## src/rtl/mdio_master_pkg.sv

```systemverilog
// Shared definitions for the MDIO management-interface master.
// Holds FSM state codes, frame start/opcode values, field lengths, the
// command payload struct and small opcode-decoding helpers.
package mdio_master_pkg;

    // FSM state codes
    localparam logic [2:0] S_IDLE = 3'd0;
    localparam logic [2:0] S_PRE  = 3'd1;
    localparam logic [2:0] S_HDR  = 3'd2;
    localparam logic [2:0] S_TA   = 3'd3;
    localparam logic [2:0] S_DATA = 3'd4;
    localparam logic [2:0] S_DONE = 3'd5;

    // Start-of-frame codes
    localparam logic [1:0] ST_C22 = 2'b01;
    localparam logic [1:0] ST_C45 = 2'b00;

    // Opcodes
    localparam logic [1:0] OP_C22_WRITE = 2'b01;
    localparam logic [1:0] OP_C22_READ  = 2'b10;
    localparam logic [1:0] OP_C45_ADDR  = 2'b00;
    localparam logic [1:0] OP_C45_WRITE = 2'b01;
    localparam logic [1:0] OP_C45_RDINC = 2'b10;
    localparam logic [1:0] OP_C45_READ  = 2'b11;

    // Field lengths in MDC bit periods
    localparam int unsigned PRE_BITS   = 32;
    localparam int unsigned FRAME_BITS = 32;
    localparam int unsigned HDR_BITS   = 14;
    localparam int unsigned TA_BITS    = 2;
    localparam int unsigned DATA_BITS  = 16;
    localparam int unsigned BIT_CNT_W  = 5;

    // Captured command payload
    typedef struct packed {
        logic        c45;
        logic [1:0]  op;
        logic [4:0]  phyad;
        logic [4:0]  regad;
        logic [15:0] wdata;
    } mdio_cmd_t;

    // Read ops turn the line around after the header
    function automatic logic op_is_read(input logic c45, input logic [1:0] op);
        if (c45) begin
            return (op == OP_C45_READ) || (op == OP_C45_RDINC);
        end
        return op == OP_C22_READ;
    endfunction

    // Clause 22 only defines write and read; the other two codes have no frame
    function automatic logic op_is_legal(input logic c45, input logic [1:0] op);
        return c45 || (op == OP_C22_WRITE) || (op == OP_C22_READ);
    endfunction

endpackage

```

## src/rtl/mdio_mdc_gen.sv

```systemverilog
// MDC clock generator.
// Ports: clk_i/rst_i (sync, active-high), run_i enables toggling;
// mdc_o registered clock, rise_en_c_o / fall_en_c_o flag the cycle whose
// closing edge makes mdc rise / fall. Counter and mdc clear when run_i drops.
module mdio_mdc_gen #(
    parameter int unsigned MDC_DIV = 80
) (
    input  logic clk_i,
    input  logic rst_i,
    input  logic run_i,
    output logic mdc_o,
    output logic rise_en_c_o,
    output logic fall_en_c_o
);

    localparam int unsigned HALF  = MDC_DIV / 2;
    localparam int unsigned CNT_W = (HALF > 1) ? $clog2(HALF) : 1;

    logic [CNT_W-1:0] cnt_q, cnt_d;
    logic             mdc_q, mdc_d;
    logic             tick_c;

    // Half-period counter; tick marks the last cycle of each half period
    always_comb begin
        tick_c      = run_i && (cnt_q == CNT_W'(HALF - 1));
        cnt_d       = (run_i && !tick_c) ? cnt_q + CNT_W'(1) : '0;
        mdc_d       = run_i ? (mdc_q ^ tick_c) : 1'b0;
        rise_en_c_o = tick_c && !mdc_q;
        fall_en_c_o = tick_c && mdc_q;
    end

    always_ff @(posedge clk_i) begin
        if (rst_i) begin
            cnt_q <= '0;
            mdc_q <= 1'b0;
        end else begin
            cnt_q <= cnt_d;
            mdc_q <= mdc_d;
        end
    end

    assign mdc_o = mdc_q;

endmodule

```

## src/rtl/mdio_master.sv

```systemverilog
// MDIO (Clause 22 / Clause 45) management master.
// Ports: clk_200m, rst_200m (sync, active-high); cmd_* request with
// valid/ready handshake; preamble_suppress, opendrain_mode line options;
// mdc, mdio_out, mdio_oen (active-low), mdio_in line pins;
// rsp_valid pulse with rsp_rdata / rsp_err; busy while a frame runs.
module mdio_master
    import mdio_master_pkg::*;
#(
    parameter int unsigned MDC_DIV = 80
) (
    input  logic        clk_200m,
    input  logic        rst_200m,
    input  logic        cmd_valid,
    output logic        cmd_ready,
    input  logic        cmd_c45,
    input  logic [1:0]  cmd_op,
    input  logic [4:0]  cmd_phyad,
    input  logic [4:0]  cmd_regad,
    input  logic [15:0] cmd_wdata,
    input  logic        preamble_suppress,
    input  logic        opendrain_mode,
    output logic        mdc,
    output logic        mdio_out,
    output logic        mdio_oen,
    input  logic        mdio_in,
    output logic        rsp_valid,
    output logic [15:0] rsp_rdata,
    output logic        rsp_err,
    output logic        busy
);

    logic [2:0]           state_q, state_d;
    logic [BIT_CNT_W-1:0] cnt_q, cnt_d;
    mdio_cmd_t            cmd_q, cmd_d;
    logic                 rd_q, rd_d;
    logic                 od_q, od_d;
    logic                 err_q, err_d;
    logic [15:0]          shift_q, shift_d;
    logic [15:0]          rdata_q, rdata_d;
    logic                 sync1_q, sync2_q;
    logic                 mdio_out_q, mdio_out_d;
    logic                 mdio_oen_q, mdio_oen_d;
    logic                 cmd_ready_q, busy_q, rsp_valid_q, rsp_err_q;

    logic                 accept_c, legal_c, run_c;
    logic                 rise_en_c, fall_en_c;
    logic [13:0]          hdr_c;
    logic                 drv_c, bit_c;

    assign accept_c = cmd_valid && cmd_ready_q && (state_q == S_IDLE);
    assign legal_c  = op_is_legal(cmd_c45, cmd_op);
    // Counting starts in the accept cycle so the first bit gets a full low half
    assign run_c    = (accept_c && legal_c) ||
                      (state_q inside {S_PRE, S_HDR, S_TA, S_DATA});

    mdio_mdc_gen #(
        .MDC_DIV(MDC_DIV)
    ) u_mdc_gen (
        .clk_i       (clk_200m),
        .rst_i       (rst_200m),
        .run_i       (run_c),
        .mdc_o       (mdc),
        .rise_en_c_o (rise_en_c),
        .fall_en_c_o (fall_en_c)
    );

    // Next-state, capture and line-bit selection
    always_comb begin
        state_d = state_q;
        cnt_d   = cnt_q;
        cmd_d   = cmd_q;
        rd_d    = rd_q;
        od_d    = od_q;
        err_d   = err_q;
        shift_d = shift_q;
        rdata_d = rdata_q;
        drv_c   = 1'b0;
        bit_c   = 1'b1;

        case (state_q)
            S_IDLE: begin
                if (accept_c) begin
                    cmd_d = {cmd_c45, cmd_op, cmd_phyad, cmd_regad, cmd_wdata};
                    rd_d  = op_is_read(cmd_c45, cmd_op);
                    od_d  = opendrain_mode;
                    err_d = !legal_c;
                    cnt_d = '0;
                    if (!legal_c) begin
                        state_d = S_DONE;
                    end else if (preamble_suppress) begin
                        state_d = S_HDR;
                    end else begin
                        state_d = S_PRE;
                    end
                end
            end
            S_PRE: begin
                if (fall_en_c) begin
                    if (cnt_q == BIT_CNT_W'(PRE_BITS - 1)) begin
                        state_d = S_HDR;
                        cnt_d   = '0;
                    end else begin
                        cnt_d = cnt_q + BIT_CNT_W'(1);
                    end
                end
            end
            S_HDR: begin
                if (fall_en_c) begin
                    if (cnt_q == BIT_CNT_W'(HDR_BITS - 1)) begin
                        state_d = S_TA;
                        cnt_d   = '0;
                    end else begin
                        cnt_d = cnt_q + BIT_CNT_W'(1);
                    end
                end
            end
            S_TA: begin
                if (fall_en_c) begin
                    if (cnt_q == BIT_CNT_W'(TA_BITS - 1)) begin
                        state_d = S_DATA;
                        cnt_d   = '0;
                    end else begin
                        cnt_d = cnt_q + BIT_CNT_W'(1);
                    end
                end
            end
            S_DATA: begin
                if (rise_en_c && rd_q) begin
                    shift_d = {shift_q[14:0], sync2_q};
                end
                if (fall_en_c) begin
                    if (cnt_q == BIT_CNT_W'(DATA_BITS - 1)) begin
                        state_d = S_DONE;
                        cnt_d   = '0;
                        // last sample was taken on the preceding rising edge
                        if (rd_q) begin
                            rdata_d = shift_q;
                        end
                    end else begin
                        cnt_d = cnt_q + BIT_CNT_W'(1);
                    end
                end
            end
            S_DONE: begin
                state_d = S_IDLE;
            end
            default: begin
                state_d = S_IDLE;
            end
        endcase

        hdr_c = {(cmd_d.c45 ? ST_C45 : ST_C22), cmd_d.op, cmd_d.phyad, cmd_d.regad};

        // Line value for the bit that will be on the wire next cycle
        case (state_d)
            S_PRE: begin
                drv_c = 1'b1;
                bit_c = 1'b1;
            end
            S_HDR: begin
                drv_c = 1'b1;
                bit_c = hdr_c[4'(HDR_BITS - 1) - cnt_d[3:0]];
            end
            S_TA: begin
                drv_c = !rd_d;
                bit_c = (cnt_d == '0);
            end
            S_DATA: begin
                drv_c = !rd_d;
                bit_c = cmd_d.wdata[4'(DATA_BITS - 1) - cnt_d[3:0]];
            end
            default: begin
                drv_c = 1'b0;
                bit_c = 1'b1;
            end
        endcase

        // Open-drain: a 1 is produced by releasing the line
        mdio_out_d = drv_c ? (od_d ? 1'b0 : bit_c) : 1'b1;
        mdio_oen_d = !drv_c || (od_d && bit_c);
    end

    always_ff @(posedge clk_200m) begin
        if (rst_200m) begin
            state_q     <= S_IDLE;
            cnt_q       <= '0;
            cmd_q       <= '0;
            rd_q        <= 1'b0;
            od_q        <= 1'b0;
            err_q       <= 1'b0;
            shift_q     <= '0;
            rdata_q     <= '0;
            sync1_q     <= 1'b1;
            sync2_q     <= 1'b1;
            mdio_out_q  <= 1'b1;
            mdio_oen_q  <= 1'b1;
            cmd_ready_q <= 1'b0;
            busy_q      <= 1'b0;
            rsp_valid_q <= 1'b0;
            rsp_err_q   <= 1'b0;
        end else begin
            state_q     <= state_d;
            cnt_q       <= cnt_d;
            cmd_q       <= cmd_d;
            rd_q        <= rd_d;
            od_q        <= od_d;
            err_q       <= err_d;
            shift_q     <= shift_d;
            rdata_q     <= rdata_d;
            sync1_q     <= mdio_in;
            sync2_q     <= sync1_q;
            mdio_out_q  <= mdio_out_d;
            mdio_oen_q  <= mdio_oen_d;
            cmd_ready_q <= (state_d == S_IDLE);
            busy_q      <= (state_d != S_IDLE);
            rsp_valid_q <= (state_d == S_DONE);
            rsp_err_q   <= (state_d == S_DONE) && err_d;
        end
    end

    assign cmd_ready = cmd_ready_q;
    assign busy      = busy_q;
    assign rsp_valid = rsp_valid_q;
    assign rsp_err   = rsp_err_q;
    assign rsp_rdata = rdata_q;
    assign mdio_out  = mdio_out_q;
    assign mdio_oen  = mdio_oen_q;

endmodule

```

## config.mk

```make
export PLATFORM = ihp-sg13g2
export DESIGN_NAME = mdio_master
export DESIGN_NICKNAME = d
export VERILOG_FILES = /design/src/rtl/mdio_master_pkg.sv /design/src/rtl/mdio_mdc_gen.sv /design/src/rtl/mdio_master.sv
export SDC_FILE = /design/constraint.sdc
export NUM_CORES = 1
export LEC_CHECK = 0
export BUFFER_PORTS_ARGS = -buffer_cell sg13g2_buf_1
export CORE_UTILIZATION = 50
export DETAILED_ROUTE_END_ITERATION = 16
export PLACE_DENSITY = 0.78
export SETUP_SLACK_MARGIN = 0.1
export SYNTH_ARGS = -nofsm -noshare
export SYNTH_HDL_FRONTEND = slang
export SYNTH_SLANG_ARGS = --single-unit
```

## constraint.sdc

```tcl
create_clock -name clk_200m -period 2.15 [get_ports clk_200m]
set_input_delay 0.215 -clock clk_200m [delete_from_list [all_inputs] [get_ports clk_200m]]
set_output_delay 0.215 -clock clk_200m [all_outputs]
set_load 0.01 [all_outputs]
```

After elaboration in Yosys (flattened, before gate mapping)
Cells that the tools add are included.
Storage, ports and cells
  bits in registers: 87
  word-level logic and storage cells: 124
  output and inout bits: 23
  input bits: 35
Cells by class
  muxes and demuxes: 43
  add/subtract/negate cells: 4
  order comparisons: 2
  reduce and logical (&&, ||, !) cells: 32
  equal/unequal tests: 17
  bitwise operators: 4
Operators with widths (count)
  two-way mux 29 bit: 2
  two-way mux 5 bit: 9
  two-way mux 3 bit: 10
  one-hot mux 5 bit (5 select lines): 1
  two-way mux 1 bit: 15
  one-hot mux 3 bit (5 select lines): 1
  == test 3 x 2 -> 1 bit (second input constant): 4
  == test 5 x 4 -> 1 bit (second input constant): 2
  logical AND 1 bit: 10
  < comparator 4 x 5 -> 1 bit (second input constant): 2
  OR reduction 2 bit: 5
  == test 3 bit (second input constant): 3
  binary-select mux 1 bit (select 4 bit): 2
  subtractor 4 bit (first input constant): 2
  adder 6 x 1 -> 6 bit (second input constant): 1
  == test 3 x 1 -> 1 bit (second input constant): 2
  == test 6 bit (second input constant): 1
  zero test 3 bit: 2
  adder 5 x 1 -> 5 bit (second input constant): 1
  == test 5 x 1 -> 1 bit (second input constant): 1
  == test 5 bit (second input constant): 1
  zero test 1 bit: 5
  zero test 5 bit: 1
  logical OR 1 bit: 5
  other kinds (11): 14

Longest topological paths before layout
  depth in word-level cells: 15
  mapped depth: 14

Cells and area by module
Synthesis repeated with hierarchy kept, for this count alone.
Unflattened totals
  cell total of the unflattened synthesis: 537
  area total of the unflattened synthesis: 8465.9 um^2
By module, submodules not included
  mdio_master: seq. area each 3919.1 um^2, cells each 499, area each 7794.6 um^2, times used 1
  mdio_mdc_gen: seq. area each 342.9 um^2, cells each 38, area each 671.3 um^2, times used 1

Worst setup path before layout
Ideal clock, no wire load.
  kind: reg-to-reg
  start: register state_q[0]
  end: register mdio_oen_q (netlist: mdio_oen)
  slack: 0.300 ns
  clock period less this slack: 1.850 ns
  cell stages (with the launch flop): 15
  data arrival time: 1.720 ns
  library setup time: 0.129 ns
  path buffers: 4
  required time: 2.021 ns
  path through: dfrbpq_1 buf_16 or2_2 buf_2 or2_1 buf_8 o21ai_1 buf_8 a221oi_1 or2_2 nor4_1 o21ai_1 a221oi_1 nor3_2 nor3_1
Between the ends
  longest elaborated chain between the ends: 14
Ends and longest elaborated chain
  from (decl): RTL line mdio_master.sv:32  | logic [2:0] state_q, state_d;
  from (signal assigned): RTL line mdio_master.sv:202  | state_q <= state_d;
  branches (longest 13 deep; another with subtractor 4 bit)
  logical OR 1 bit (*): RTL line mdio_master.sv:180  | mdio_oen_d = !drv_c || (od_d && bit_c);
  to (signal assigned): RTL line mdio_master.sv:213  | mdio_oen_q <= mdio_oen_d;
  to (decl): RTL line mdio_master.sv:42  | logic mdio_oen_q, mdio_oen_d;
Mark *: on every way between the ends. The select of a mux whose other input is x is not followed.
A chain may end at the register's enable or synchronous reset.

Worst setup path in the final report
  start: register u_mdc_gen.cnt_q[1]
  end: register mdio_out_q (netlist: mdio_out)
Between the ends
  longest elaborated chain between the ends: 10
Ends and longest elaborated chain
  from (decl): RTL line mdio_mdc_gen.sv:19  | logic [CNT_W-1:0] cnt_q, cnt_d;
  from (signal assigned): RTL line mdio_mdc_gen.sv:37  | cnt_q <= cnt_d;
  == test 6 bit (*): RTL line mdio_mdc_gen.sv:25  | tick_c = run_i && (cnt_q == CNT_W'(HALF - 1));
  logical AND 1 bit (*): RTL line mdio_mdc_gen.sv:25
  logical AND 1 bit (*): RTL line mdio_mdc_gen.sv:29  | fall_en_c_o = tick_c && mdc_q;
  two-way mux 5 bit (tied with other cells): RTL line mdio_master.sv:131  | if (fall_en_c) begin
  one-hot mux 5 bit (5 select lines) or one-hot mux 3 bit (5 select lines) (tied branches): RTL line mdio_master.sv:80  | case (state_q)
  subtractor 4 bit (tied with other cells): RTL line mdio_master.sv:170  | bit_c = cmd_d.wdata[4'(DATA_BITS - 1) - cnt_d[3:0]];
  binary-select mux 1 bit (select 4 bit) (tied with other cells): RTL line mdio_master.sv:170
  two-way mux 1 bit (implied by the code) (tied with other cells): RTL line mdio_master.sv:170
  one-hot mux 1 bit (3 select lines) or inverter 1 bit (tied branches)
  two-way mux 1 bit or OR reduction 2 bit (tied branches)
  to (signal assigned): RTL line mdio_master.sv:212  | mdio_out_q <= mdio_out_d;
  to (decl): RTL line mdio_master.sv:41  | logic mdio_out_q, mdio_out_d;
Every way passes the cells marked *; elsewhere a longest branch is shown, timed or not. The select of a mux whose other input is x is not followed.

==> results.txt <==
outcome: finished with violations
failing checks: max-fanout violations
total DRC errors in the routed layout: 0
CP Data Required Time: 2.35 ns
vias in the first global route: 4079
via count: 4100
mux cell area share after synthesis: 0.05327
Slew Limit Fails: 0
buffers from clock root to sink, at most: 2
Worst Hold Margin: 0.05083 ns
endpoint class of the critical path: flop
largest family of logic cells by synthesized area: simple AND/OR/NAND/NOR gates
Port Buf Inserts: 57
synthesis-to-finish area growth: 19.97%
flop2flop setup slack: 0.18 ns
footprint of the multi-input gates: 3776 um2
DRT iter0 DRCs: 297
# setup viols final: 0
startpoint types: flop
Final Cycle Share: 0.9153
Final ANT Viol Nets: 0
Syn Area/Cell: 16.21 um2
max-cap viol count: 0
r2r startpoint: u_mdc_gen.cnt_q[1]
Chip Width: 165.0 um
NumNets Final: 749
pwr/cell area: 351.3 nW/um2
tap cells: 0
synth unique cells: 38
Metal3 Usage GRT: 0.1296
Pre-antenna DRT Iters: 4
RSZ-0062 raised after global routing: false
Metal2 Track Usage GR: 0.2044
clock insertion delay at the later pin of the skew report: 0.33 ns
GPL Wtd Cong: 0.5188
Slew @ Worst Pin: 0.3153 ns
arrival time at the worst endpoint: 2.17 ns
Crit Path Class: flop to flop
Rel. slew slack: 0.8742
CP Max Fanout: 6
Root Driver: buf_4
row count: 34
Synth Register Bits: 87
aggregate routed wire length: 16060 um
CP startpoint: u_mdc_gen.cnt_q[1]
Critical Path Sink: mdio_out
Filler Cell Count: 882
pin count of the biggest net entering global routing: 17
fraction of layout cells with a size suffix above 1: 0.07628
hold_buf cts: 0
GRT busiest layer: Metal2
Mapped Cells: 521
Min-Delay Path Class: primary input to flop
CTS Buf Count: 17
grt ovf: 0
post-synthesis simple-gate area fraction: 0.2481
CTS H-tree lvls: 4
Routed WL per cell: 22.28 um
Compound-Gate Fraction of Synth Area: 0.1209
achievable frequency: 0.5082 GHz
Pleak: 0.4525 uW
Max IR drop VDD: 3.133 mV
post-route minimum period: 1.968 ns
first-pass GRT wire length: 25440 um
worst reg2reg path endpoint: mdio_out
clock skew: 0.001893 ns
number of max-fanout violations in the final report: 1
Initial Utilization: 0.5072
grt Metal4 use: 0.0003384
Die Ht: 165.0 um
CTS sink cnt: 87
total die area: 27220 um2
gr usage total: 0.08162
Setup TNS Final: 0 ns
yosys warns: 1
Worst-path clk slew: 0.04 ns
Ports: 58
core area: 16660 um2
DP HPWL: 12230 um
Register-to-Register Path Depth: 13
post-synthesis cell area: 8448 um2
antenna cells: 0
total chip power: 3560 uW
post-synthesis xor/xnor area fraction: 0.01718
number of antenna violations at the first check in global routing: 0
Hold Vio Cnt, Final: 0
Via density: 5.687
CTS tree: done
register area: 4269 um2
register area share after synthesis: 0.5045
logic make-up (layout without fill, tap and decap cells):
| group | after synthesis | after routing |
|---|---|---|
| buf+inv | 47 | 161 |
| flops | 87 | 87 |
| mux | 18 | 18 |
| xor+xnor | 10 | 10 |
| simple gates | 252 | 252 |
| other cells | 1 | 87 |
| compound gates | 106 | 106 |
layout make-up:
type | instances | share of cell area
inverter | 12 | 0.006445
timing repair buffer | 123 | 0.09399
sequential | 87 | 0.4212
tie | 87 | 0.06230
clock inverter | 9 | 0.004834
multi-input combinational | 386 | 0.3725
clock buffer | 17 | 0.03867
routing by layer:
metal	wire (um)	vias to the layer above
Metal5	0	-
Metal4	736	0
Metal3	6947	150
Metal2	8378	1813
Metal1	-	2137
registers in the layout, indices dropped and copies added, names as in the netlist, 3 cells and up:
| name | cells |
|---|---|
| state_q | 3 |
| u_mdc_gen.cnt_q | 6 |
| rsp_rdata | 16 |
| shift_q | 16 |
| cnt_q | 5 |
| cmd_q | 29 |
cells in the final DEF, fill, tap and decap left out, types with 3 or more instances in the layout:
cell / count
nor4_1: 4
a22oi_1: 3
o21ai_1: 20
nand3b_1: 3
and2_1: 16
or2_2: 5
a221oi_1: 6
nand2_1: 133
a21o_1: 6
a21oi_1: 69
nand3_1: 5
nor2_2: 4
buf_8: 19
nor4_2: 4
buf_1: 114
xor2_1: 4
dfrbpq_2: 4
nor2_1: 38
xnor2_1: 6
dfrbpq_1: 83
mux4_1: 6
nand4_1: 4
tiehi: 87
nor3_1: 12
or2_1: 4
inv_1: 21
mux2_1: 10
or4_1: 3
and3_1: 4
buf_2: 6
repair_timing:
action,4_1_cts,5_1_grt
endpoints found under the hold margin,0,0
setup endpoints to repair,2,13
gates cloned,0,0
setup buffers,2,24
resized for setup,0,19
pin swaps,1,15
synth_stat cells:
cell / number / area share
a21o_1: 6 / 0.0090
a21oi_1: 71 / 0.076
a221oi_1: 6 / 0.010
a22oi_1: 3 / 0.0039
and2_1: 16 / 0.017
and3_1: 4 / 0.0060
and4_2: 1 / 0.0019
buf_1: 23 / 0.020
buf_16: 1 / 0.0054
buf_2: 3 / 0.0032
buf_4: 3 / 0.0052
buf_8: 5 / 0.014
dfrbpq_1: 87 / 0.50
inv_1: 12 / 0.0077
mux2_1: 10 / 0.021
mux2_2: 2 / 0.0047
mux4_1: 6 / 0.027
nand2_1: 135 / 0.12
nand2b_1: 3 / 0.0032
nand3_1: 5 / 0.0054
nand3b_1: 3 / 0.0045
nand4_1: 4 / 0.0052
nor2_1: 39 / 0.034
nor2_2: 3 / 0.0039
nor2b_1: 2 / 0.0021
nor3_1: 12 / 0.013
nor3_2: 2 / 0.0039
nor4_1: 7 / 0.0090
nor4_2: 1 / 0.0026
o21ai_1: 20 / 0.021
or2_1: 6 / 0.0064
or2_2: 3 / 0.0039
or3_1: 1 / 0.0015
or4_1: 3 / 0.0052
or4_2: 2 / 0.0039
tiehi: 1 / 0.00086
xnor2_1: 6 / 0.010
xor2_1: 4 / 0.0069
where the power goes:
| part | total, uW | switching (uW) | internal, uW |
|---|---|---|---|
| clock network | 990 | 416 | 574 |
| registers | 2280 | 20.6 | 2260 |
| logic | 292 | 179 | 114 |
critical path: stages (launching register included):
cell and delay (ns):
dfrbpq_2 0.21, nand3_1 0.12, buf_2 0.12, or4_2 0.21
o21ai_1 0.15, buf_1 0.12, a21oi_2 0.05, or2_2 0.17
buf_8 0.09, nor3_1 0.12, o21ai_1 0.09, a221oi_1 0.21
nor3_2 0.07, nor3_1 0.10
stage by stage:
stage	area (um2)	cells	setup WS, ns	utilization
after detailed placement	9391	669	0.1019	0.5638
after CTS	9849	697	0.1181	0.5913
after global routing	10140	721	0.07898	0.6085
after floorplan	9072	607	0.3002	-
final	10140	721	0.1821	0.6085
after global placement	9391	669	0.1560	0.5638
how the worst min path moves through the flow:
| stage | from | cells past startpoint | slack [ns] | end |
|---|---|---|---|---|
| after floorplan | sync1_q | 1 | 0.27 | sync2_q |
| after global placement | sync1_q | 1 | 0.27 | sync2_q |
| after detailed placement | sync2_q | 2 | 0.27 | shift_q[0] |
| after CTS | cmd_wdata[8] | 3 | 0.04 | cmd_q[8] |
| after global routing | cmd_wdata[6] | 3 | 0.03 | cmd_q[6] |
| final | cmd_wdata[14] | 3 | 0.05 | cmd_q[14] |
Power figures use the tool's default switching activity.
